This run uses the ASAP7 PDK with modified .lib files. The gates' delay, capacitance and power values were changed, so the results differ from those of the original ASAP7. The other PDK files (.lef, .gds, wire RC) are unchanged.

==> config.mk <==
export PLATFORM = asap7
export DESIGN_NAME = uart_fifo_bridge_flat
export DESIGN_NICKNAME = d
export VERILOG_FILES = /design/src/rtl/uart_fifo_bridge_if.sv /design/src/rtl/uart_fifo_bridge.sv /design/src/flat_wrapper.sv
export SDC_FILE = /design/constraint.sdc
export NUM_CORES = 1
export LEC_CHECK = 0
export BC_NLDM_LIB_FILES = /design/modified/asap7sc7p5t_AO_RVT_FF_nldm_211120.lib /design/modified/asap7sc7p5t_INVBUF_RVT_FF_nldm_220122.lib /design/modified/asap7sc7p5t_OA_RVT_FF_nldm_211120.lib /design/modified/asap7sc7p5t_SIMPLE_RVT_FF_nldm_211120.lib /design/modified/asap7sc7p5t_SEQ_RVT_FF_nldm_220123.lib
export BUFFER_PORTS_ARGS = -buffer_cell BUFx4_ASAP7_75t_R
export CORE_MARGIN = 2.5
export CORE_UTILIZATION = 52
export CORNER = BC
export CTS_CLUSTER_DIAMETER = 40
export DETAILED_ROUTE_END_ITERATION = 10
export GPL_TIMING_DRIVEN = 0
export PLACE_DENSITY = 0.83
export SLEW_MARGIN = 20
export SYNTH_ARGS = -nofsm -noshare
export SYNTH_HDL_FRONTEND = slang
export SYNTH_SLANG_ARGS = --single-unit
==> constraint.sdc <==
# times in ps, capacitances in fF
create_clock -name clk -period 430 [get_ports clk]
set_input_delay 64.5 -clock clk [delete_from_list [all_inputs] [get_ports clk]]
set_output_delay 64.5 -clock clk [all_outputs]
set_load 5 [all_outputs]
==> src/rtl/uart_fifo_bridge_if.sv <==
// CPU-side register bus of the uart FIFO bridge: one request/acknowledge
// transfer per access, byte data carried in the low half of the 16-bit word.
interface uart_fifo_bridge_if;
    logic        cpu_cs;
    logic [7:0]  cpu_addr;
    logic [1:0]  cpu_ds;
    logic        cpu_rw;
    logic [15:0] cpu_data_write;
    logic [15:0] cpu_data_read;
    logic        cpu_ack;

    modport master (
        output cpu_cs, cpu_addr, cpu_ds, cpu_rw, cpu_data_write,
        input  cpu_data_read, cpu_ack
    );

    modport slave (
        input  cpu_cs, cpu_addr, cpu_ds, cpu_rw, cpu_data_write,
        output cpu_data_read, cpu_ack
    );
endinterface

==> src/rtl/uart_fifo_bridge.sv <==
// Buffered bridge between the CPU register bus and the byte-wide uart core:
// TX/RX byte FIFOs on the CPU side, a single-master transaction FSM on the uart side.
module uart_fifo_bridge #(
    parameter int         DEPTH_LOG2 = 4,
    parameter logic [7:0] BASE_ADDR  = 8'h00
) (
    input  logic               clk,
    input  logic               reset_n,
    uart_fifo_bridge_if.slave  cpu,
    output logic               irq,
    output logic [7:0]         u_addr,
    output logic [1:0]         u_ds,
    output logic               u_rw,
    output logic [15:0]        u_data_write,
    input  logic [15:0]        u_data_read,
    input  logic               u_ack,
    input  logic               u_tx_active,
    input  logic               u_rx_avail,
    output logic               u_rx_avail_clear
);

    localparam int DEPTH = 1 << DEPTH_LOG2;
    localparam logic [DEPTH_LOG2:0] FULL_CNT = (DEPTH_LOG2 + 1)'(DEPTH);

    typedef enum logic [1:0] {ST_IDLE, ST_RD, ST_CLR, ST_WR} state_t;

    state_t                r_state;
    state_t                w_state_next;

    logic [7:0]            r_tx_mem [DEPTH];
    logic [DEPTH_LOG2-1:0] r_tx_wptr, r_tx_rptr;
    logic [DEPTH_LOG2:0]   r_tx_count;
    logic [7:0]            r_rx_mem [DEPTH];
    logic [DEPTH_LOG2-1:0] r_rx_wptr, r_rx_rptr;
    logic [DEPTH_LOG2:0]   r_rx_count;

    logic                  r_ack;
    logic [15:0]           r_cpu_data_read;
    logic                  r_irq;
    logic                  r_rx_overrun;
    logic                  r_rx_taken;

    logic                  w_tx_full, w_tx_empty, w_rx_full, w_rx_empty;
    logic                  w_req, w_rd, w_wr;
    logic                  w_tx_push, w_tx_pop, w_rx_push, w_rx_pop;
    logic                  w_rx_uart_push;
    logic                  w_set_taken, w_clr_taken;
    logic                  w_ack_next;
    logic                  w_ovr_set, w_ovr_clear;
    logic                  w_tx_busy;
    logic [7:0]            w_status;
    logic [15:0]           w_rd_data;
    logic [DEPTH_LOG2:0]   w_rx_count_next;

    assign w_tx_full  = (r_tx_count == FULL_CNT);
    assign w_tx_empty = (r_tx_count == '0);
    assign w_rx_full  = (r_rx_count == FULL_CNT);
    assign w_rx_empty = (r_rx_count == '0);

    // CPU request decode; a request is only taken while no ack is outstanding
    assign w_req = cpu.cpu_cs && (cpu.cpu_addr == BASE_ADDR) && !r_ack;
    assign w_rd  = w_req && cpu.cpu_rw;
    assign w_wr  = w_req && !cpu.cpu_rw;

    assign w_rx_pop  = w_rd && cpu.cpu_ds[0] && !cpu.cpu_ds[1] && !w_rx_empty;
    assign w_tx_push = w_wr && cpu.cpu_ds[0] && (!w_tx_full || w_tx_pop);
    // A data write into a full TX FIFO stalls (no ack) until the uart side frees a slot
    assign w_ack_next = w_rd || (w_wr && (!cpu.cpu_ds[0] || w_tx_push));

    assign w_rx_push   = w_rx_uart_push && (!w_rx_full || w_rx_pop);
    assign w_ovr_set   = w_rx_uart_push && w_rx_full && !w_rx_pop;
    assign w_ovr_clear = w_ack_next && w_wr && cpu.cpu_ds[1] && cpu.cpu_data_write[4];

    assign w_tx_busy = !w_tx_empty || u_tx_active;
    assign w_status  = {3'b000, r_rx_overrun, w_rx_full, w_tx_full, w_tx_busy, !w_rx_empty};

    always_comb begin
        w_rd_data = 16'h0000;
        if (cpu.cpu_ds[1]) begin
            w_rd_data = {8'h00, w_status};
        end else if (cpu.cpu_ds[0] && !w_rx_empty) begin
            w_rd_data = {8'h00, r_rx_mem[r_rx_rptr]};
        end
    end

    always_comb begin
        w_rx_count_next = r_rx_count;
        case ({w_rx_push, w_rx_pop})
            2'b10:   w_rx_count_next = r_rx_count + 1'b1;
            2'b01:   w_rx_count_next = r_rx_count - 1'b1;
            default: w_rx_count_next = r_rx_count;
        endcase
    end

    // uart transaction FSM; a pending received byte is served before TX
    always_comb begin
        w_state_next     = r_state;
        u_ds             = 2'b00;
        u_rw             = 1'b1;
        u_data_write     = 16'h0000;
        u_rx_avail_clear = 1'b0;
        w_tx_pop         = 1'b0;
        w_rx_uart_push   = 1'b0;
        w_set_taken      = 1'b0;
        w_clr_taken      = 1'b0;
        case (r_state)
            ST_IDLE: begin
                if (u_rx_avail && !r_rx_taken) begin
                    w_state_next = ST_RD;
                end else if (!w_tx_empty && !u_tx_active) begin
                    w_state_next = ST_WR;
                end
            end
            ST_RD: begin
                u_ds = 2'b01;
                if (u_ack) begin
                    w_rx_uart_push = 1'b1;
                    w_set_taken    = 1'b1;
                    w_state_next   = ST_CLR;
                end
            end
            ST_CLR: begin
                u_rx_avail_clear = 1'b1;
                if (!u_rx_avail) begin
                    w_clr_taken  = 1'b1;
                    w_state_next = ST_IDLE;
                end
            end
            ST_WR: begin
                u_ds         = 2'b01;
                u_rw         = 1'b0;
                u_data_write = {8'h00, r_tx_mem[r_tx_rptr]};
                if (u_ack) begin
                    w_tx_pop     = 1'b1;
                    w_state_next = ST_IDLE;
                end
            end
            default: w_state_next = ST_IDLE;
        endcase
    end

    always_ff @(posedge clk) begin
        if (!reset_n) begin
            r_state         <= ST_IDLE;
            r_ack           <= 1'b0;
            r_cpu_data_read <= 16'h0000;
            r_irq           <= 1'b0;
            r_rx_overrun    <= 1'b0;
            r_rx_taken      <= 1'b0;
            r_tx_wptr       <= '0;
            r_tx_rptr       <= '0;
            r_tx_count      <= '0;
            r_rx_wptr       <= '0;
            r_rx_rptr       <= '0;
            r_rx_count      <= '0;
        end else begin
            r_state         <= w_state_next;
            r_ack           <= w_ack_next;
            r_cpu_data_read <= w_rd ? w_rd_data : 16'h0000;
            r_irq           <= (w_rx_count_next != '0);

            if (w_ovr_set) begin
                r_rx_overrun <= 1'b1;
            end else if (w_ovr_clear) begin
                r_rx_overrun <= 1'b0;
            end

            if (w_set_taken) begin
                r_rx_taken <= 1'b1;
            end else if (w_clr_taken) begin
                r_rx_taken <= 1'b0;
            end

            if (w_tx_push) r_tx_wptr <= r_tx_wptr + 1'b1;
            if (w_tx_pop)  r_tx_rptr <= r_tx_rptr + 1'b1;
            case ({w_tx_push, w_tx_pop})
                2'b10:   r_tx_count <= r_tx_count + 1'b1;
                2'b01:   r_tx_count <= r_tx_count - 1'b1;
                default: r_tx_count <= r_tx_count;
            endcase

            if (w_rx_push) r_rx_wptr <= r_rx_wptr + 1'b1;
            if (w_rx_pop)  r_rx_rptr <= r_rx_rptr + 1'b1;
            r_rx_count <= w_rx_count_next;
        end
    end

    // FIFO storage carries no reset; the pointers alone define validity
    always_ff @(posedge clk) begin
        if (w_tx_push) r_tx_mem[r_tx_wptr] <= cpu.cpu_data_write[7:0];
        if (w_rx_push) r_rx_mem[r_rx_wptr] <= u_data_read[7:0];
    end

    assign cpu.cpu_ack       = r_ack;
    assign cpu.cpu_data_read = r_cpu_data_read;
    assign irq               = r_irq;
    assign u_addr            = 8'd0;

endmodule

==> src/flat_wrapper.sv <==
// flat-port wrapper written by rule: the top's interface ports become plain ports
module uart_fifo_bridge_flat 
#(
    parameter int         DEPTH_LOG2 = 4,
    parameter logic [7:0] BASE_ADDR  = 8'h00
)
  (clk, reset_n, irq, u_addr, u_ds, u_rw, u_data_write, u_data_read, u_ack, u_tx_active, u_rx_avail, u_rx_avail_clear, cpu_cpu_cs, cpu_cpu_addr, cpu_cpu_ds, cpu_cpu_rw, cpu_cpu_data_write, cpu_cpu_data_read, cpu_cpu_ack);
  uart_fifo_bridge_if cpu_i ();
  input  logic clk;
  input  logic reset_n;
  output logic irq;
  output logic [7:0] u_addr;
  output logic [1:0] u_ds;
  output logic u_rw;
  output logic [15:0] u_data_write;
  input  logic [15:0] u_data_read;
  input  logic u_ack;
  input  logic u_tx_active;
  input  logic u_rx_avail;
  output logic u_rx_avail_clear;
  input wire logic [$bits(cpu_i.cpu_cs)-1:0] cpu_cpu_cs;
  input wire logic [$bits(cpu_i.cpu_addr)-1:0] cpu_cpu_addr;
  input wire logic [$bits(cpu_i.cpu_ds)-1:0] cpu_cpu_ds;
  input wire logic [$bits(cpu_i.cpu_rw)-1:0] cpu_cpu_rw;
  input wire logic [$bits(cpu_i.cpu_data_write)-1:0] cpu_cpu_data_write;
  output wire logic [$bits(cpu_i.cpu_data_read)-1:0] cpu_cpu_data_read;
  output wire logic [$bits(cpu_i.cpu_ack)-1:0] cpu_cpu_ack;
  assign cpu_i.cpu_cs = cpu_cpu_cs;
  assign cpu_i.cpu_addr = cpu_cpu_addr;
  assign cpu_i.cpu_ds = cpu_cpu_ds;
  assign cpu_i.cpu_rw = cpu_cpu_rw;
  assign cpu_i.cpu_data_write = cpu_cpu_data_write;
  assign cpu_cpu_data_read = cpu_i.cpu_data_read;
  assign cpu_cpu_ack = cpu_i.cpu_ack;
  uart_fifo_bridge #(.DEPTH_LOG2(DEPTH_LOG2), .BASE_ADDR(BASE_ADDR)) u_core (.clk(clk), .reset_n(reset_n), .cpu(cpu_i), .irq(irq), .u_addr(u_addr), .u_ds(u_ds), .u_rw(u_rw), .u_data_write(u_data_write), .u_data_read(u_data_read), .u_ack(u_ack), .u_tx_active(u_tx_active), .u_rx_avail(u_rx_avail), .u_rx_avail_clear(u_rx_avail_clear));
endmodule
==> asap7_excerpts/config.mk <==
# Excerpt of asap7/config.mk
# A value set with ?= is a default, which the design's own settings replace.
export DONT_USE_CELLS          = *x1p*_ASAP7* *xp*_ASAP7*
export DONT_USE_CELLS          += SDF* ICG*
export IO_PLACER_H             ?= M4
export IO_PLACER_V             ?= M5
export MIN_ROUTING_LAYER       ?= M2
export MIN_CLK_ROUTING_LAYER   ?= M4
export MAX_ROUTING_LAYER       ?= M7
==> asap7_excerpts/tech.lef <==
# Excerpt of asap7/lef/asap7_tech_1x_201209.lef
LAYER M2
  TYPE ROUTING ;
  DIRECTION HORIZONTAL ;
  WIDTH 0.018 ;
  PITCH 0.045 0.036 ;
END M2
LAYER M3
  TYPE ROUTING ;
  DIRECTION VERTICAL ;
  PITCH 0.036 ;
  WIDTH 0.018 ;
END M3
LAYER M4
  TYPE ROUTING ;
  DIRECTION HORIZONTAL ;
  PITCH 0.048 ;
  WIDTH 0.024 ;
END M4
LAYER M5
  TYPE ROUTING ;
  DIRECTION VERTICAL ;
  PITCH 0.048 ;
  WIDTH 0.024 ;
END M5
LAYER M6
  TYPE ROUTING ;
  DIRECTION HORIZONTAL ;
  PITCH 0.064 ;
  WIDTH 0.032 ;
END M6
LAYER M7
  TYPE ROUTING ;
  DIRECTION VERTICAL ;
  PITCH 0.064 ;
  WIDTH 0.032 ;
  TYPE ROUTING ;
  DIRECTION VERTICAL ;
END M7
# Excerpt of asap7/lef/asap7sc7p5t_28_R_1x_220121a.lef
SITE asap7sc7p5t
  CLASS CORE ;
  SIZE 0.054 BY 0.270 ;
END asap7sc7p5t
==> asap7_excerpts/setRC.tcl <==
# Excerpt of asap7/setRC.tcl
# Resistance in kohm and capacitance in fF, per um of wire. Final timing uses extracted values instead.
set_layer_rc -layer M2 -resistance 4.62311E-02 -capacitance 1.84542E-01
set_layer_rc -layer M3 -resistance 3.63251E-02 -capacitance 1.53955E-01
set_layer_rc -layer M4 -resistance 2.03083E-02 -capacitance 1.89434E-01
set_layer_rc -layer M5 -resistance 1.93005E-02 -capacitance 1.71593E-01
set_layer_rc -layer M6 -resistance 1.18619E-02 -capacitance 1.76146E-01
set_layer_rc -layer M7 -resistance 1.25311E-02 -capacitance 1.47030E-01
set_wire_rc -signal -resistance 3.23151E-02 -capacitance 1.73323E-01
set_wire_rc -clock -resistance 5.13971E-02 -capacitance 1.44549E-01
==> asap7_excerpts/modified/cells.lib <==
/* modified .lib (not the original values) */
/* An excerpt, not the whole library; the values are the modified ones that the flow read. Cells:
   for some kinds of gate, the type with the most instances after synthesis of run 1. It also covers
   part of the worst setup path after layout of run 1. Delay tables are given for some arcs of that
   path, cut to the rows and columns near its slews and loads. Where several tables fit an arc's
   edges, the slowest sets its delay; tables that set no delay on this path are left out. The other
   tables are samples, cut to their first index points. All files have the units and conditions of
   the first. Other cells, attributes and tables are omitted. */
/* /design/modified/asap7sc7p5t_AO_RVT_FF_nldm_211120.lib (modified) */
library (asap7sc7p5t_AO_RVT_FF_nldm_211120) {
  delay_model : table_lookup;
  capacitive_load_unit (1,ff);
  leakage_power_unit : "1pW";
  time_unit : "1ps";
  voltage_unit : "1V";
  input_threshold_pct_fall : 50;
  input_threshold_pct_rise : 50;
  nom_voltage : 0.77;
  output_threshold_pct_fall : 50;
  output_threshold_pct_rise : 50;
  slew_lower_threshold_pct_fall : 10;
  slew_lower_threshold_pct_rise : 10;
  slew_upper_threshold_pct_fall : 90;
  slew_upper_threshold_pct_rise : 90;
  lu_table_template (delay_template_7x7_x1) {
    variable_1 : input_net_transition;
    variable_2 : total_output_net_capacitance;
  }
  cell (AO21x1_ASAP7_75t_R) {
    area : 0.08748;
    leakage_power () {
      value : 96.7778;
    }
    pin (Y) {
      direction : output;
      function : "(A1 * A2) + (B)";
      max_capacitance : 46.08;
    }
    pin (A1) {
      direction : input;
      capacitance : 0.657208;
      rise_capacitance : 0.657208;
      fall_capacitance : 0.648293;
    }
    pin (A2) {
      direction : input;
      capacitance : 0.672223;
      rise_capacitance : 0.672223;
      fall_capacitance : 0.672041;
    }
    pin (B) {
      direction : input;
      capacitance : 0.672531;
      rise_capacitance : 0.664427;
      fall_capacitance : 0.672531;
    }
  }
  cell (AOI211x1_ASAP7_75t_R) {
    area : 0.17496;
    pin (Y) {
      direction : output;
      function : "(!A1 * !B * !C) + (!A2 * !B * !C)";
      max_capacitance : 46.08;
      timing () {
        related_pin : "B";
        timing_sense : negative_unate;
        timing_type : combinational;
        when : "(!A1 * A2 * !C)";
        cell_fall (delay_template_7x7_x1) {
          index_1 ("10, 20, 40");
          index_2 ("0.72, 1.44");
          values ( \
            "9.22711, 11.2414", \
            "11.8485, 14.4041", \
            "15.3254, 18.7497" \
          );
        }
      }
    }
    pin (A1) {
      direction : input;
      capacitance : 0.970716;
      rise_capacitance : 0.961526;
      fall_capacitance : 0.970716;
    }
    pin (A2) {
      direction : input;
      capacitance : 1.05682;
      rise_capacitance : 1.04006;
      fall_capacitance : 1.05682;
    }
    pin (B) {
      direction : input;
      capacitance : 1.03358;
      rise_capacitance : 1.01629;
      fall_capacitance : 1.03358;
    }
    pin (C) {
      direction : input;
      capacitance : 1.12326;
      rise_capacitance : 1.12326;
      fall_capacitance : 1.12151;
    }
  }
}
/* /design/modified/asap7sc7p5t_INVBUF_RVT_FF_nldm_220122.lib (modified) */
library (asap7sc7p5t_INVBUF_RVT_FF_nldm_211120) {
  lu_table_template (delay_template_7x7_x1) {
    variable_1 : input_net_transition;
    variable_2 : total_output_net_capacitance;
  }
  cell (BUFx2_ASAP7_75t_R) {
    area : 0.0729;
    leakage_power () {
      value : 121.77;
    }
    pin (Y) {
      direction : output;
      function : "A";
      max_capacitance : 92.16;
      timing () {
        related_pin : "A";
        timing_sense : positive_unate;
        timing_type : combinational;
        cell_rise (delay_template_7x7_x1) {
          index_1 ("5, 10");
          index_2 ("5.76, 11.52");
          values ( \
            "17.1297, 24.0361", \
            "18.4991, 25.4042" \
          );
        }
      }
    }
    pin (A) {
      direction : input;
      capacitance : 0.473174;
      rise_capacitance : 0.473174;
      fall_capacitance : 0.472899;
    }
  }
  cell (INVx1_ASAP7_75t_R) {
    area : 0.04374;
    leakage_power () {
      value : 35.8778;
    }
    pin (Y) {
      direction : output;
      function : "!A";
      max_capacitance : 46.08;
      timing () {
        related_pin : "A";
        timing_sense : negative_unate;
        timing_type : combinational;
        cell_fall (delay_template_7x7_x1) {
          index_1 ("40, 80");
          index_2 ("1.44, 2.88");
          values ( \
            "10.6737, 15.3293", \
            "13.5505, 19.6972" \
          );
        }
      }
    }
    pin (A) {
      direction : input;
      capacitance : 0.540136;
      rise_capacitance : 0.540106;
      fall_capacitance : 0.540136;
    }
  }
}
/* /design/modified/asap7sc7p5t_OA_RVT_FF_nldm_211120.lib (modified) */
library (asap7sc7p5t_OA_RVT_FF_nldm_211120) {
  lu_table_template (delay_template_7x7_x1) {
    variable_1 : input_net_transition;
    variable_2 : total_output_net_capacitance;
  }
  power_lut_template (power_template_7x7_x1) {
    variable_1 : input_transition_time;
    variable_2 : total_output_net_capacitance;
  }
  cell (OA21x2_ASAP7_75t_R) {
    area : 0.10206;
    leakage_power () {
      value : 187.061;
    }
    pin (Y) {
      direction : output;
      function : "(A1 * B) + (A2 * B)";
      max_capacitance : 92.16;
      internal_power () {
        related_pin : "B";
        when : "(!A1 * A2)";
        rise_power (power_template_7x7_x1) {
          index_1 ("5, 10, 20");
          index_2 ("1.44, 2.88, 5.76");
          values ( \
            "0.2211, 0.231332, 0.242734", \
            "0.215092, 0.224645, 0.236653", \
            "0.210249, 0.217085, 0.221296" \
          );
        }
      }
    }
    pin (A1) {
      direction : input;
      capacitance : 0.680193;
      rise_capacitance : 0.671132;
      fall_capacitance : 0.680193;
    }
    pin (A2) {
      direction : input;
      capacitance : 0.713339;
      rise_capacitance : 0.713339;
      fall_capacitance : 0.713263;
    }
    pin (B) {
      direction : input;
      capacitance : 0.699953;
      rise_capacitance : 0.699953;
      fall_capacitance : 0.692177;
    }
  }
  cell (OA31x2_ASAP7_75t_R) {
    area : 0.2187;
    pin (Y) {
      direction : output;
      function : "(A1 * B1) + (A2 * B1) + (A3 * B1)";
      max_capacitance : 92.16;
      timing () {
        related_pin : "A2";
        timing_sense : positive_unate;
        timing_type : combinational;
        cell_fall (delay_template_7x7_x1) {
          index_1 ("10, 20");
          index_2 ("1.44, 2.88");
          values ( \
            "17.137, 19.5326", \
            "19.1606, 21.5674" \
          );
        }
      }
    }
    pin (A1) {
      direction : input;
      capacitance : 1.07454;
      rise_capacitance : 1.0546;
      fall_capacitance : 1.07454;
    }
    pin (A2) {
      direction : input;
      capacitance : 1.07928;
      rise_capacitance : 1.06178;
      fall_capacitance : 1.07928;
    }
    pin (A3) {
      direction : input;
      capacitance : 1.27456;
      rise_capacitance : 1.27456;
      fall_capacitance : 1.27281;
    }
    pin (B1) {
      direction : input;
      capacitance : 0.61178;
      rise_capacitance : 0.61178;
      fall_capacitance : 0.603504;
    }
  }
}
/* /design/modified/asap7sc7p5t_SIMPLE_RVT_FF_nldm_211120.lib (modified) */
library (asap7sc7p5t_SIMPLE_RVT_FF_nldm_250407) {
  lu_table_template (delay_template_7x7) {
    variable_1 : input_net_transition;
    variable_2 : total_output_net_capacitance;
  }
  power_lut_template (power_template_7x7) {
    variable_1 : input_transition_time;
    variable_2 : total_output_net_capacitance;
  }
  cell (AND2x2_ASAP7_75t_R) {
    area : 0.08748;
    cell_leakage_power : 124.29;
    leakage_power () {
      value : 124.29;
    }
    pin (Y) {
      direction : output;
      function : "(A * B)";
      max_capacitance : 92.16;
    }
    pin (A) {
      direction : input;
      capacitance : 0.678632;
      rise_capacitance : 0.678632;
      fall_capacitance : 0.665083;
    }
    pin (B) {
      direction : input;
      capacitance : 0.692413;
      rise_capacitance : 0.691367;
      fall_capacitance : 0.692413;
    }
  }
  cell (AND4x1_ASAP7_75t_R) {
    area : 0.10206;
    pin (Y) {
      direction : output;
      function : "(A * B * C * D)";
      max_capacitance : 46.08;
      timing () {
        related_pin : "D";
        timing_sense : positive_unate;
        timing_type : combinational;
        cell_rise (delay_template_7x7) {
          index_1 ("10, 20, 40, 80");
          index_2 ("1.44, 2.88, 5.76");
          values ( \
            "25.2722, 30.1566, 38.6389", \
            "26.3223, 31.2029, 39.6891", \
            "27.8449, 32.8059, 41.3771", \
            "30.0628, 35.1056, 43.7697" \
          );
        }
      }
    }
    pin (A) {
      direction : input;
      capacitance : 0.789108;
      rise_capacitance : 0.787666;
      fall_capacitance : 0.789108;
    }
    pin (B) {
      direction : input;
      capacitance : 0.736631;
      rise_capacitance : 0.736631;
      fall_capacitance : 0.723979;
    }
    pin (C) {
      direction : input;
      capacitance : 0.734533;
      rise_capacitance : 0.734533;
      fall_capacitance : 0.720758;
    }
    pin (D) {
      direction : input;
      capacitance : 0.756067;
      rise_capacitance : 0.756067;
      fall_capacitance : 0.741418;
    }
  }
  cell (FAx1_ASAP7_75t_R) {
    area : 0.20412;
    cell_leakage_power : 181.788;
    leakage_power () {
      value : 181.788;
    }
    pin (CON) {
      direction : output;
      function : "(!A * !B) + (!A * !CI) + (!B * !CI)";
      max_capacitance : 46.08;
      timing () {
        related_pin : "CI";
        timing_sense : negative_unate;
        timing_type : combinational;
        when : "(!A * B)";
        cell_rise (delay_template_7x7) {
          index_1 ("20, 40, 80");
          index_2 ("0.72, 1.44, 2.88");
          values ( \
            "18.1617, 22.0904, 29.8003", \
            "23.268, 28.0453, 36.2137", \
            "30.1476, 36.4128, 46.9849" \
          );
        }
      }
    }
    pin (SN) {
      direction : output;
      function : "(A * B * !CI) + (A * !B * CI) + (!A * B * CI) + (!A * !B * !CI)";
      max_capacitance : 46.08;
    }
    pin (A) {
      direction : input;
      capacitance : 1.69592;
      rise_capacitance : 1.69592;
      fall_capacitance : 1.69436;
    }
    pin (B) {
      direction : input;
      capacitance : 1.86084;
      rise_capacitance : 1.85813;
      fall_capacitance : 1.86084;
    }
    pin (CI) {
      direction : input;
      capacitance : 1.37057;
      rise_capacitance : 1.3687;
      fall_capacitance : 1.37057;
    }
  }
  cell (NAND2x1_ASAP7_75t_R) {
    area : 0.08748;
    cell_leakage_power : 125.599;
    leakage_power () {
      value : 125.599;
    }
    pin (Y) {
      direction : output;
      function : "(!A) + (!B)";
      max_capacitance : 46.08;
      timing () {
        related_pin : "B";
        timing_sense : negative_unate;
        timing_type : combinational;
        cell_fall (delay_template_7x7) {
          index_1 ("20, 40");
          index_2 ("0.72, 1.44, 2.88");
          values ( \
            "8.27912, 10.9545, 15.2062", \
            "9.91524, 13.5057, 19.1296" \
          );
        }
      }
      internal_power () {
        related_pin : "B";
        rise_power (power_template_7x7) {
          index_1 ("5, 10, 20");
          index_2 ("0.72, 1.44");
          values ( \
            "0.258992, 0.283162", \
            "0.236216, 0.257186", \
            "0.228164, 0.240709" \
          );
        }
      }
    }
    pin (A) {
      direction : input;
      capacitance : 0.938713;
      rise_capacitance : 0.938713;
      fall_capacitance : 0.90942;
    }
    pin (B) {
      direction : input;
      capacitance : 0.940078;
      rise_capacitance : 0.938678;
      fall_capacitance : 0.940078;
    }
  }
  cell (NOR2x1_ASAP7_75t_R) {
    area : 0.08748;
    cell_leakage_power : 63.7633;
    leakage_power () {
      value : 63.7633;
    }
    pin (Y) {
      direction : output;
      function : "(!A * !B)";
      max_capacitance : 46.08;
      timing () {
        related_pin : "A";
        timing_sense : negative_unate;
        timing_type : combinational;
        cell_rise (delay_template_7x7) {
          index_1 ("5, 10");
          index_2 ("0.72, 1.44, 2.88");
          values ( \
            "7.68816, 9.82867, 14.0152", \
            "9.06912, 11.278, 15.4855" \
          );
        }
      }
    }
    pin (A) {
      direction : input;
      capacitance : 1.14391;
      rise_capacitance : 1.10539;
      fall_capacitance : 1.14391;
    }
    pin (B) {
      direction : input;
      capacitance : 1.1594;
      rise_capacitance : 1.1594;
      fall_capacitance : 1.15734;
    }
  }
  cell (OR3x1_ASAP7_75t_R) {
    area : 0.08748;
    cell_leakage_power : 66.2541;
    leakage_power () {
      value : 66.2541;
    }
    pin (Y) {
      direction : output;
      function : "(A) + (B) + (C)";
      max_capacitance : 46.08;
    }
    pin (A) {
      direction : input;
      capacitance : 0.751749;
      rise_capacitance : 0.751749;
      fall_capacitance : 0.750337;
    }
    pin (B) {
      direction : input;
      capacitance : 0.705165;
      rise_capacitance : 0.691679;
      fall_capacitance : 0.705165;
    }
    pin (C) {
      direction : input;
      capacitance : 0.743208;
      rise_capacitance : 0.728137;
      fall_capacitance : 0.743208;
    }
  }
  cell (OR4x1_ASAP7_75t_R) {
    area : 0.10206;
    pin (Y) {
      direction : output;
      function : "(A) + (B) + (C) + (D)";
      max_capacitance : 46.08;
      timing () {
        related_pin : "D";
        timing_sense : positive_unate;
        timing_type : combinational;
        cell_fall (delay_template_7x7) {
          index_1 ("10, 20, 40");
          index_2 ("0.72, 1.44");
          values ( \
            "29.1624, 32.3543", \
            "30.8342, 34.0349", \
            "33.4723, 36.7409" \
          );
        }
      }
    }
    pin (A) {
      direction : input;
      capacitance : 0.755469;
      rise_capacitance : 0.755469;
      fall_capacitance : 0.753687;
    }
    pin (B) {
      direction : input;
      capacitance : 0.705692;
      rise_capacitance : 0.692466;
      fall_capacitance : 0.705692;
    }
    pin (C) {
      direction : input;
      capacitance : 0.704184;
      rise_capacitance : 0.689616;
      fall_capacitance : 0.704184;
    }
    pin (D) {
      direction : input;
      capacitance : 0.725009;
      rise_capacitance : 0.709171;
      fall_capacitance : 0.725009;
    }
  }
  cell (TIELOx1_ASAP7_75t_R) {
    area : 0.04374;
    cell_leakage_power : 2.6016;
    leakage_power () {
      value : 2.6016;
    }
    pin (L) {
      direction : output;
      function : "0";
    }
  }
  cell (XNOR2x2_ASAP7_75t_R) {
    area : 0.16038;
    cell_leakage_power : 172.889;
    leakage_power () {
      value : 172.889;
    }
    pin (Y) {
      direction : output;
      function : "(A * B) + (!A * !B)";
      max_capacitance : 92.16;
    }
    pin (A) {
      direction : input;
      capacitance : 1.26622;
      rise_capacitance : 1.25872;
      fall_capacitance : 1.26622;
    }
    pin (B) {
      direction : input;
      capacitance : 1.18678;
      rise_capacitance : 1.18678;
      fall_capacitance : 1.07431;
    }
  }
  cell (XOR2x2_ASAP7_75t_R) {
    area : 0.16038;
    pin (Y) {
      direction : output;
      function : "(A * !B) + (!A * B)";
      max_capacitance : 92.16;
      timing () {
        related_pin : "B";
        timing_sense : non_unate;
        timing_type : combinational;
        cell_rise (delay_template_7x7) {
          index_1 ("20, 40, 80");
          index_2 ("1.44, 2.88");
          values ( \
            "28.0688, 30.6659", \
            "32.4533, 35.0389", \
            "38.8447, 41.4338" \
          );
        }
      }
    }
    pin (A) {
      direction : input;
      capacitance : 1.16512;
      rise_capacitance : 1.0749;
      fall_capacitance : 1.16512;
    }
    pin (B) {
      direction : input;
      capacitance : 1.26564;
      rise_capacitance : 1.26564;
      fall_capacitance : 1.25798;
    }
  }
}
/* /design/modified/asap7sc7p5t_SEQ_RVT_FF_nldm_220123.lib (modified) */
library (asap7sc7p5t_SEQ_RVT_FF_nldm_220123) {
  lu_table_template (delay_template_7x7) {
    variable_1 : input_net_transition;
    variable_2 : total_output_net_capacitance;
  }
  power_lut_template (passive_power_template_7x1) {
    variable_1 : input_transition_time;
  }
  cell (DFFHQNx1_ASAP7_75t_R) {
    area : 0.2916;
    leakage_power () {
      value : 170.289;
    }
    pin (QN) {
      direction : output;
      function : "IQN";
      max_capacitance : 46.08;
      timing () {
        related_pin : "CLK";
        timing_sense : non_unate;
        timing_type : rising_edge;
        cell_rise (delay_template_7x7) {
          index_1 ("5, 10, 20");
          index_2 ("0.72, 1.44");
          values ( \
            "29.0292, 31.8941", \
            "30.3819, 33.2126", \
            "32.5869, 35.4535" \
          );
        }
      }
    }
    pin (CLK) {
      direction : input;
      capacitance : 0.428048;
      rise_capacitance : 0.424308;
      fall_capacitance : 0.428048;
      internal_power () {
        when : "(!D * !QN)";
        fall_power (passive_power_template_7x1) {
          index_1 ("5, 10, 20");
          values ( \
            "0.547454, 0.543034, 0.539102" \
          );
        }
      }
    }
    pin (D) {
      direction : input;
      capacitance : 0.509507;
      rise_capacitance : 0.509507;
      fall_capacitance : 0.50779;
    }
    ff (IQN,IQNN) {
      clocked_on : "CLK";
      next_state : "!D";
    }
  }
}
(results with the modified .lib)
After elaboration in Yosys (flattened, before gate mapping) --
Memories as Yosys holds them, arrays and structs flattened. A register that Yosys moved wholly into a read port is not among the register bits. Index checks and enable logic that the tools add are counted.
Cells by class: reduce and logical (&&, ||, !) cells 48, equality and inequality tests 13, bitwise logic cells 3, add/subtract/negate cells 8, mux-type cells 31
Operators by type and width (count):
- 5-bit case mux with 2 select lines | 2
- 1-bit logical AND | 19
- 4-bit by 1-bit adder with 4-bit output (second input constant) | 4
- 1-bit two-way mux | 16
- 4-bit two-way mux | 4
- 1-bit zero test | 11
- 5-bit by 1-bit adder with 5-bit output (second input constant) | 2
- 5-bit equality test (second input constant) | 2
- 5-bit zero test | 2
- 2-bit two-way mux | 5
- 5-bit two-way mux | 2
- 5-bit by 1-bit subtractor with 5-bit output (second input constant) | 2
- 2-bit equality test (second input constant) | 4
- 8-bit zero test | 1
- 8-bit two-way mux | 1
- 2-bit case mux with 4 select lines | 1
- 2-bit by 1-bit equality test with 1-bit output (second input constant) | 3
- 2-bit inequality test (second input constant) | 3
- 2-bit nonzero test | 3
- 1-bit logical OR | 5
- 5-bit nonzero test | 1
- 4-bit AND reduction | 1
- 4-bit OR reduction | 1
- 3-bit by 1-bit inequality test with 1-bit output (second input constant) | 1
- 5 further kinds | 7
Word-level totals: register bits 48, bits of input ports 49, logic and storage cells 119, RAM bits 256, output and inout port bits 46, memories 2
Memories:
- u_core.r_rx_mem | words 16, bits a word 8, rd ports 1, clocked after Yosys merged registers in 1, wr ports 1, RTL line uart_fifo_bridge.sv:33 | logic [7:0] r_rx_mem [DEPTH];
- u_core.r_tx_mem | words 16, bits a word 8, rd ports 1, clocked after Yosys merged registers in 1, wr ports 1, RTL line uart_fifo_bridge.sv:30 | logic [7:0] r_tx_mem [DEPTH];

Longest topological paths before layout --
Gate-level depths: netlist of run 1.
depth after elaboration 14, mapped depth 12

Worst setup path after synthesis of run 1 --
OpenSTA, ideal clock, no wires.
path kind input -> register, start point input u_ack, end point register u_core.r_irq (netlist: u_core.irq), stages on the path 12, data arrival time 365.0 ps, required time 423.3 ps, path buffers 1, slack 58.3 ps, cells stage by stage BUFx2 -> INVx1 -> OR3x1 -> AND5x1 -> FAx1 -> INVx1 -> FAx1 -> XOR2x2 -> AND5x1 -> AOI211x1 -> OR4x1 -> OA31x2
Between the ends: word-level cells in the longest chain between the ends 6
Ends and longest elaborated chain:
- from (decl) | RTL line flat_wrapper.sv:17 | input logic u_ack;
- 1-bit two-way mux * | RTL line uart_fifo_bridge.sv:116 | if (u_ack) begin
- 1-bit two-way mux * | RTL line uart_fifo_bridge.sv:106 | case (r_state)
- 1-bit logical AND * | RTL line uart_fifo_bridge.sv:70 | assign w_rx_push = w_rx_uart_push && (!w_rx_full || w_rx_pop);
- 2-bit by 1-bit equality test with 1-bit output / 2-bit equality test (equally long branches) | RTL line uart_fifo_bridge.sv:88 | case ({w_rx_push, w_rx_pop})
- 5-bit case mux with 2 select lines * | RTL line uart_fifo_bridge.sv:88
- 5-bit nonzero test * | RTL line uart_fifo_bridge.sv:160 | r_irq <= (w_rx_count_next != '0);
- to (signal assigned) | RTL line uart_fifo_bridge.sv:160
- to (decl) | RTL line uart_fifo_bridge.sv:39 | logic r_irq;
Every way passes the cells marked *; elsewhere a longest branch is shown, timed or not. A chain may end at the register's enable or synchronous reset.

Final worst setup path of run 1 --
start point register u_core.r_rx_count[3], end point register u_core.r_irq (netlist: u_core.irq)
Between the ends: word-level cells in the longest chain between the ends 8
Ends and longest elaborated chain:
- from (decl) | RTL line uart_fifo_bridge.sv:35 | logic [DEPTH_LOG2:0] r_rx_count;
- from (signal assigned) | RTL line uart_fifo_bridge.sv:184 | r_rx_count <= w_rx_count_next;
- 5-bit zero test | RTL line uart_fifo_bridge.sv:58 | assign w_rx_empty = (r_rx_count == '0);
- 1-bit zero test | RTL line uart_fifo_bridge.sv:65 | assign w_rx_pop = w_rd && cpu.cpu_ds[0] && !cpu.cpu_ds[1] && !w_rx_empty;
- 1-bit logical AND | RTL line uart_fifo_bridge.sv:65
- 1-bit logical OR | RTL line uart_fifo_bridge.sv:70
- 1-bit logical AND | RTL line uart_fifo_bridge.sv:70
- 2-bit by 1-bit equality test with 1-bit output / 2-bit equality test (equally long branches) | RTL line uart_fifo_bridge.sv:88
- 5-bit case mux with 2 select lines * | RTL line uart_fifo_bridge.sv:88
- 5-bit nonzero test * | RTL line uart_fifo_bridge.sv:160
Marked as above.

Cells and area after synthesis of run 1, for the excerpt's cell types --
Cells by type:
- NAND2x1 | count 336, area of all instances 29.393 um2
- DFFHQNx1 | count 304, area of all instances 88.646 um2
- OA21x2 | count 295, area of all instances 30.108 um2
- BUFx2 | count 164, area of all instances 11.956 um2
- INVx1 | count 122, area of all instances 5.336 um2
- AO21x1 | count 76, area of all instances 6.648 um2
- AND2x2 | count 72, area of all instances 6.299 um2
- OR3x1 | count 42, area of all instances 3.674 um2
- OR4x1 | count 19, area of all instances 1.939 um2
- NOR2x1 | count 15, area of all instances 1.312 um2
- XNOR2x2 | count 8, area of all instances 1.283 um2
- XOR2x2 | count 6, area of all instances 0.962 um2
- FAx1 | count 4, area of all instances 0.816 um2
- AND4x1 | count 4, area of all instances 0.408 um2
- OA31x2 | count 2, area of all instances 0.437 um2
- AOI211x1 | count 2, area of all instances 0.350 um2
- TIELOx1 | count 1, area of all instances 0.044 um2
- types not in the excerpt (19) | count 240, area of all instances 27.542 um2
- all cells | count 1712, area of all instances 217.155 um2

Worst setup path after layout of run 1, arc by arc --
Loads are pin plus wire capacitance. Wire resistance can move a delay away from a plain table lookup.
Start of the path: path kind register -> register, launch clock arrival 61.0 ps
Arcs:
- DFFHQNx1 | timing arc CLK->QN, transitions rise->rise, wire delay to the input 0.0 ps, input transition 9.3 ps, load capacitance 0.56 fF, cell delay 29.5 ps, output arrival 90.6 ps
- BUFx2 | timing arc A->Y, transitions rise->rise, wire delay to the input 0.0 ps, input transition 9.7 ps, load capacitance 8.06 fF, cell delay 20.8 ps, output arrival 111.4 ps
- AND4x1 | timing arc D->Y, transitions rise->rise, wire delay to the input 1.0 ps, input transition 25.1 ps, load capacitance 2.85 fF, cell delay 31.4 ps, output arrival 143.8 ps
- NAND2x1 | timing arc B->Y, transitions rise->fall, wire delay to the input 0.1 ps, input transition 23.7 ps, load capacitance 2.46 fF, cell delay 14.5 ps, output arrival 158.4 ps
- AND5x1 | timing arc C->Y, transitions fall->fall, wire delay to the input 0.3 ps, input transition 19.6 ps, load capacitance 9.35 fF, cell delay 40.1 ps, output arrival 198.8 ps
- FAx1 | timing arc CI->CON, transitions fall->rise, wire delay to the input 1.5 ps, input transition 52.9 ps, load capacitance 2.51 fF, cell delay 37.3 ps, output arrival 237.6 ps
- INVx1 | timing arc A->Y, transitions rise->fall, wire delay to the input 0.1 ps, input transition 51.5 ps, load capacitance 1.91 fF, cell delay 13.1 ps, output arrival 250.8 ps
- FAx1 | timing arc B->CON, transitions fall->rise, wire delay to the input 0.1 ps, input transition 17.2 ps, load capacitance 4.28 fF, cell delay 37.4 ps, output arrival 288.3 ps
- XOR2x2 | timing arc B->Y, transitions rise->rise, wire delay to the input 0.3 ps, input transition 70.2 ps, load capacitance 0.88 fF, cell delay 36.3 ps, output arrival 324.9 ps
- AND5x1 | timing arc E->Y, transitions rise->rise, wire delay to the input 0.1 ps, input transition 8.2 ps, load capacitance 1.12 fF, cell delay 31.1 ps, output arrival 356.1 ps
- AOI211x1 | timing arc B->Y, transitions rise->fall, wire delay to the input 0.1 ps, input transition 14.6 ps, load capacitance 0.97 fF, cell delay 11.2 ps, output arrival 367.4 ps
- OR4x1 | timing arc D->Y, transitions fall->fall, wire delay to the input 0.1 ps, input transition 23.2 ps, load capacitance 1.18 fF, cell delay 33.3 ps, output arrival 400.8 ps
- OA31x2 | timing arc A2->Y, transitions fall->fall, wire delay to the input 0.1 ps, input transition 13.9 ps, load capacitance 0.81 fF, cell delay 16.9 ps, output arrival 417.7 ps
End of the path: data arrival time 417.8 ps, required time 485.8 ps, slack 67.9 ps

(results with the modified .lib)
==> qor.yml, run 1 <==
run_status:
  status: "complete, no violations"
drt:
  wirelength_um: 4530
  wl_m4_um: 418
  ant_nets: 0
  vias: 14773
  drt_first_iter_violations: 254
  drt-m2-wl_um: 1600
  wl_m3_um: 2300
  drcViolationCount: 0
  avgViaCountPerCell: 7.44
  drtPass1Iterations: 4
  avgRoutedWirePerCell_um: 2.28
setup_path:
  r2r_end: "u_core.irq$_SDFF_PN0_"
  path_cells: "BUFx2 -> AND4x1 -> NAND2x1 -> AND5x1 -> FAx1 -> INVx1 -> FAx1 -> XOR2x2 -> AND5x1 -> AOI211x1 -> OR4x1 -> OA31x2"
  cp_data_required_time_ps: 486
  reg2reg_depth: 12
  slowest_delay_ps: 40
  start_kind: "flip-flop"
  path_buf_inv: 2
  crit_fanout: 8
  r2r_slack_ps: 68
  crit_family: "simple AND/OR/NAND/NOR gates"
  end_kind: "flip-flop"
  slowest_stage: "AND5x1"
  r2r-start: "u_core.r_rx_count[3]$_SDFF_PN0_"
  arrival_ps: 418
  crit_type: "flip-flop to flip-flop"
logic_synthesis:
  yosysUniqueCellTypes: 36
  yosysTopAreaCell: "DFFHQNx1"
  synthFlopType: "DFFHQNx1"
  avgSynthCellArea_um2: 0.127
  synth_warnings: 1
  synth_top_area_share_pct: 40.8
  syn_inst: 1712
  synth_common_cells: "336 x NAND2x1, 304 x DFFHQNx1, 295 x OA21x2"
  seq_area_frac_synth_pct: 40.8
  ys_seq_elements: 304
  synth_area_um2: 217
  synthMostInstantiatedCell: "NAND2x1"
  synthTopCellsByArea: "DFFHQNx1 41%, OA21x2 14%, NAND2x1 14%, BUFx2 5.5%, OA211x2 4.6%"
  synthArstFlopShare_pct: 0
cts:
  cts_tree: "built"
  cts_sinks: 304
  root_buffer: "BUFx4"
  hold_buffers: 0
  cts.clk_slew.worst_paths_ps: 9
  clk_latency_ps: 62
  max-clock-path-buffers: 3
  h-tree-depth: 2
  postCtsSetupBuffers: 0
  cts_buffers: 39
  cts_resized: 0
final_layout:
  diodes: 0
  drive_above_1_share_pct: 43.0
  nets: 1864
  fin_util_pct: 57.9
  area_delta_synth_final_pct: 8.43
global_routing:
  grt_overflow: 0
  grt_first_pass_wirelength_um: 7020
  grt_usage_pct: 8.27
  grt_pass1_vias: 13853
  grt_start_max_net_pins: 12
die:
  die_area_um2: 647
  die_y_um: 25.4
  rows: 74
  die_w_um: 25.4
  coreArea_um2: 407
  start_util_pct: 53.4
  io_pins: 95
timing:
  setup_viol: 0
  worst_pin_slew_ps: 70.2
  maxSlewViolCount: 0
  finalCriticalPeriod_ps: 362
  layout_setup_ws_ps: 67.9
  timing.hold.ws_ps: 24.5
  finalHoldViolations: 0
  fmax_mhz: 2760
  fin_crit_sh_pct: 84.2
  finalSetupTns_ps: 0
  fin_skew_ps: 4.00
  relSlewSlack_pct: 78.1
  rsz0062_at_grt: "no"
place:
  port_buffers: 34
  dp_hpwl_um: 3420
  gp_congestion: 0.601
  dp_worst_setup_slack_ps: 25.0
pwr:
  powerDensity_nw_per_um2: 9100
  power_mw: 2.14
  power.leakage_nw: 239
  vdd_drop_max_mv: 3.18
min_path:
  min_from: "u_data_read[0]"
  hold_path.class: "input pin to flip-flop"
  holdPathStages: 2
  hold_path_end: "u_core.r_rx_mem[13][0]$_DFFE_PP_"
run:
  drv_cap: 0
-- through the flow --
step	instances	instance area (um^2)
2_1_floorplan	1736	218
3_3_place_gp	1918	226
3_5_place_dp	1918	226
4_1_cts	1985	235
5_1_grt	1985	235
6_report	1985	235
-- kinds of logic after synthesis --
family,share of synthesized area (%)
and+or+nand+nor,23.6
AOI/OAI and AO/OA,24.3
DFF,40.8
xor gates and xnor gates,1.03
adders and majority gates,0.376
other,0.0201
buffers and inverters,9.82
-- layout make-up --
type	count	area (um^2)
fill	1990	171
multi-input combinational	1093	107
sequential	304	88.6
buffer	192	16.0
clock buffer	66	9.35
inverter	122	5.34
tap	148	4.32
timing repair buffer	34	3.47
tie	25	1.09
clock inverter	1	0.117
-- registers in the layout, indices dropped and copies added (netlist names), 2 cells and up, named ones only --
| register | cells |
|---|---|
| u_core.r_state | 2 |
| u_core.r_tx_wptr | 4 |
| u_core.cpu.cpu_data_read | 8 |
| u_core.r_tx_rptr | 4 |
| u_core.r_rx_wptr | 4 |
| u_core.r_tx_mem | 128 |
| u_core.r_rx_rptr | 4 |
| u_core.r_rx_mem | 128 |
| u_core.r_tx_count | 5 |
| u_core.r_rx_count | 5 |
-- power by group --
group | total (mW) | switching (mW) | internal [mW]
combinational | 0.372 | 0.173 | 0.198
clock | 0.858 | 0.336 | 0.522
sequential | 0.913 | 0.0431 | 0.870
-- worst register-to-register path: stages, from the launching register on --
cell	delay, ps
DFFHQNx1	30
BUFx2	21
AND4x1	32
NAND2x1	15
AND5x1	40
FAx1	39
INVx1	13
FAx1	37
XOR2x2	37
AND5x1	31
AOI211x1	11
OR4x1	33
OA31x2	17
-- layout by cell type, fill, tap and decap left out, drive strengths merged, types with 40 or more instances in the layout --
cell    synthesis  routed
AND2           72      72
AND3           41      41
AO21           76      76
BUF           192     292
DFFHQN        304     304
INV           122     123
NAND2         336     336
OA21          295     295
OA211          86      86
OAI21          40      40
OR3            44      44
-- how the worst max path moves through the flow --
| stage | from | end | slack [ps] | depth (start not counted) |
|---|---|---|---|---|
| detailed placement | cpu_cpu_addr[3] | u_core.irq$_SDFF_PN0_ | 25 | 12 |
| floorplan | u_ack | u_core.irq$_SDFF_PN0_ | 58 | 12 |
| global route | u_core.r_state[1]$_SDFFE_PN0P_ | u_core.irq$_SDFF_PN0_ | 57 | 12 |
| finish | u_core.r_rx_count[3]$_SDFF_PN0_ | u_core.irq$_SDFF_PN0_ | 68 | 12 |
| global placement | cpu_cpu_addr[3] | u_core.irq$_SDFF_PN0_ | 29 | 12 |
| CTS | u_core.r_state[1]$_SDFFE_PN0P_ | u_core.irq$_SDFF_PN0_ | 71 | 12 |
-- routing by layer --
layer | share of wire (%) | vias up | global-route usage (%)
M7 | 0 | - | 0
M6 | 0 | 0 | 0
M5 | 4.6 | 0 | 2.61
M4 | 9.2 | 151 | 1.63
M3 | 51 | 803 | 18.1
M2 | 35 | 8011 | 17.5
M1 | - | 5808 | -
Note: power is estimated with default switching activity, not from simulation.
==> run 2: changes to the inputs <==
ABC_AREA = 1   (was unset)
clock period = 355 ps   (was 430 ps; I/O delays follow)
(results with the modified .lib)
==> run 2 against run 1 <==
Register-to-register slack got worse by 53 ps. Critical endpoint unchanged. Critical path depth increased by 7. Largest cell class unchanged. Sequential share of layout area decreased by 0.71 points. Highest routed layer is now M6. Maximum frequency increased by 6.4%. Sequential cell count unchanged. Cell area increased by 1.9%. Setup slack got worse by 53 ps. Synthesized area increased by 1.4%. Combinational power increased by 33%.
==> qor.yml, run 2 <==
pwr:
  internal_power_mw: 1.92  # +21%
  p_sw_uw: 725  # +31%
  pwr-share-comb_pct: 18.7  # +1.4 points
  vdd_drop_max_mv: 5.26  # +65%
  p_clk_share_pct: 41.1  # +1.1 points
  powerDensity_nw_per_um2: 11000  # +21%
  swShare_pct: 27.4  # +1.6 points
  power.leakage_nw: 240  # +0.50%
  power_frac_seq_pct: 40.2  # -2.4 points
drt:
  avgRoutedWirePerCell_um: 2.28  # about the same
  wl_m3_um: 2400  # +4.1%
  drcViolationCount: 0  # unchanged
  drt_first_iter_violations: 217  # -15%
  vias: 14887  # +0.77%
  wl_m4_um: 438  # +4.8%
  drtPass1Iterations: 4  # unchanged
  wirelength_um: 4680  # +3.2%
  drt-m2-wl_um: 1600  # unchanged
  avgViaCountPerCell: 7.26  # -2.4%
  ant_nets: 0  # unchanged
setup_path:
  cp_data_required_time_ps: 409  # -76 ps
  arrival_ps: 395  # -23 ps
  crit_fanout: 6  # -2
  crit_type: "flip-flop to flip-flop"
  end_kind: "flip-flop"
  start_kind: "flip-flop"
min_path:
  hold_path.class: "input pin to flip-flop"
logic_synthesis:
  synthTopCellsByArea: "DFFHQNx1 40%, AO21x1 11%, NAND2x1 8.7%, OA21x2 8.0%, OAI21x1 7.6%"
  syn_inst: 1765  # +3.1%
  synthFlopType: "DFFHQNx1"
  avgSynthCellArea_um2: 0.125  # -1.6%
  synthArstFlopShare_pct: 0  # unchanged
  ys_seq_elements: 304  # unchanged
  synth_top_area_share_pct: 40.3  # -0.57 points
  seq_area_frac_synth_pct: 40.3  # -0.57 points
  synth_common_cells: "304 x DFFHQNx1, 266 x AO21x1, 222 x INVx1"
  yosysUniqueCellTypes: 41  # +14%
  synth_warnings: 1  # unchanged
  yosysTopAreaCell: "DFFHQNx1"
  synth_area_um2: 220  # +1.4%
  synthMostInstantiatedCell: "DFFHQNx1"
place:
  gp_congestion: 0.600  # -0.27%
  port_buffers: 42  # +24%
  dp_hpwl_um: 3530  # +3.2%
  placed_cell_area_um2: 230  # +1.7%
timing:
  rsz0062_at_grt: "no"
  fmax_mhz: 2940  # +6.4%
  fin_crit_sh_pct: 95.8  # +12 points
  finalHoldViolations: 0  # unchanged
  fin_skew_ps: 4.56  # +0.566 ps
  maxSlewViolCount: 0  # unchanged
  timing.hold.ws_ps: 13.9  # -10.7 ps
  worst_pin_slew_ps: 128  # +57.7 ps
  setup_viol: 0  # unchanged
  finalSetupTns_ps: 0  # unchanged
  relSlewSlack_pct: 60.0  # -18 points
  finalCriticalPeriod_ps: 340  # -21.8 ps
die:
  die_y_um: 25.6  # +0.56%
  die_w_um: 25.6  # +0.56%
  die_area_um2: 654  # +1.1%
  start_util_pct: 53.0  # -0.39 points
  coreArea_um2: 416  # +2.2%
  io_pins: 95  # unchanged
  rows: 75  # +1.4%
cts:
  cts_tree: "built"
  h-tree-depth: 2  # unchanged
  cts.clk_slew.worst_paths_ps: 9  # about the same
  cts_sinks: 304  # unchanged
  hold_buffers: 0  # unchanged
  cts_resized: 0  # unchanged
  clk_latency_ps: 63  # about the same
  max-clock-path-buffers: 3  # unchanged
  cts_buffers: 38  # -2.6%
  root_buffer: "BUFx4"
  postCtsSetupBuffers: 0  # unchanged
final_layout:
  nets: 1924  # +3.2%
  drive_above_1_share_pct: 28.5  # -14 points
  diodes: 0  # unchanged
  fin_util_pct: 57.8  # -0.13 points
  final_cell_mix: "304 x DFFHQNx1, 266 x AO21x1, 222 x INVx1, 220 x NAND2x1, 173 x OA21x2"
  final_common_cell: "DFFHQNx1"
  area_delta_synth_final_pct: 8.98
  final_area_um2: 240  # +1.9%
global_routing:
  grt_first_pass_wirelength_um: 7160  # +2.0%
  grt_overflow: 0  # unchanged
  grt_pass1_vias: 13800  # -0.38%
  grt_usage_pct: 8.48  # +0.21 points
  grt_start_max_net_pins: 12  # unchanged
run_status:
  status: "complete, no violations"
run:
  drv_cap: 0  # unchanged
-- run 2: critical path: stages (launching register included) --
cell,delay (ps)
DFFHQNx1,32
NAND2x1,12
INVx1,11
NAND3x1,14
NOR2x1,14
NAND2x1,24
NOR2x2,23
NAND2x2,23
INVx3,14
FAx1,18
INVx1,15
FAx1,23
XNOR2x2,30
NAND2x1,13
OAI21x1,10
NAND2x1,13
NOR2x1,13
NAND2x1,12
OAI21x1,7
INVx1,5
-- run 2: kinds of logic after synthesis --
group	Yosys count	synth area share [%]
other	1	0.0199
XOR/XNOR	2	0.146
adder cells (fa/ha/maj)	4	0.371
AND/OR/NAND/NOR	454	20.2
buffers and inverters	370	10.4
AO/OA/AOI/OAI	630	28.7
flip-flops	304	40.3
-- run 2: power by group through the flow --
stage | clock network [mW] | registers (mW) | logic (mW)
5_1_grt | 1.13 | 1.06 | 0.515
3_3_place_gp | 0 | 1.09 | 0.486
2_1_floorplan | 0 | 1.09 | 0.414
4_1_cts | 1.09 | 1.06 | 0.493
6_report | 1.09 | 1.06 | 0.493
3_5_place_dp | 0 | 1.09 | 0.491
-- run 2: layer usage --
metal	up-vias	global-route usage (%)	share of wire [%]
M1	5870	-	-
M6	0	0	0.021
M4	155	1.68	9.4
M3	874	18.4	51
M7	-	0	0
M2	7986	18.0	34
M5	2	2.79	5.1
-- run 2: cell type report --
type	instances	area, um^2
Multi-Input combinational cell	1090	109
Inverter	236	10.7
Sequential cell	304	88.6
Fill cell	2063	176
Clock inverter	1	0.0729
Tap cell	150	4.37
Clock buffer	68	9.94
Buffer	134	12.1
Timing Repair Buffer	42	4.29
Tie cell	25	1.09
-- run 2: path summary, 6_finish.rpt --
check                                        start  slack [ps]                                end  cells after the start
setup / recovery     u_core.cpu.cpu_ack$_SDFF_PN0_          15              u_core.irq$_SDFF_PN0_                     19
hold reg to reg   u_core.r_rx_mem[14][2]$_DFFE_PP_          31   u_core.r_rx_mem[14][2]$_DFFE_PP_                      1
hold / removal                             reset_n          14  u_core.r_tx_count[3]$_SDFFE_PN0P_                      3
setup reg to reg     u_core.cpu.cpu_ack$_SDFF_PN0_          15              u_core.irq$_SDFF_PN0_                     19
-- run 2: metrics by stage --
stage / setup slack, ps / power (mW) / instances
after CTS: 9.22 / 2.65 / 2050
after global placement: -19.0 / 1.58 / 1981
after detailed placement: -26.5 / 1.58 / 1981
after global routing: 1.29 / 2.71 / 2050
final: 14.8 / 2.64 / 2050
after floorplan: 16.4 / 1.50 / 1789
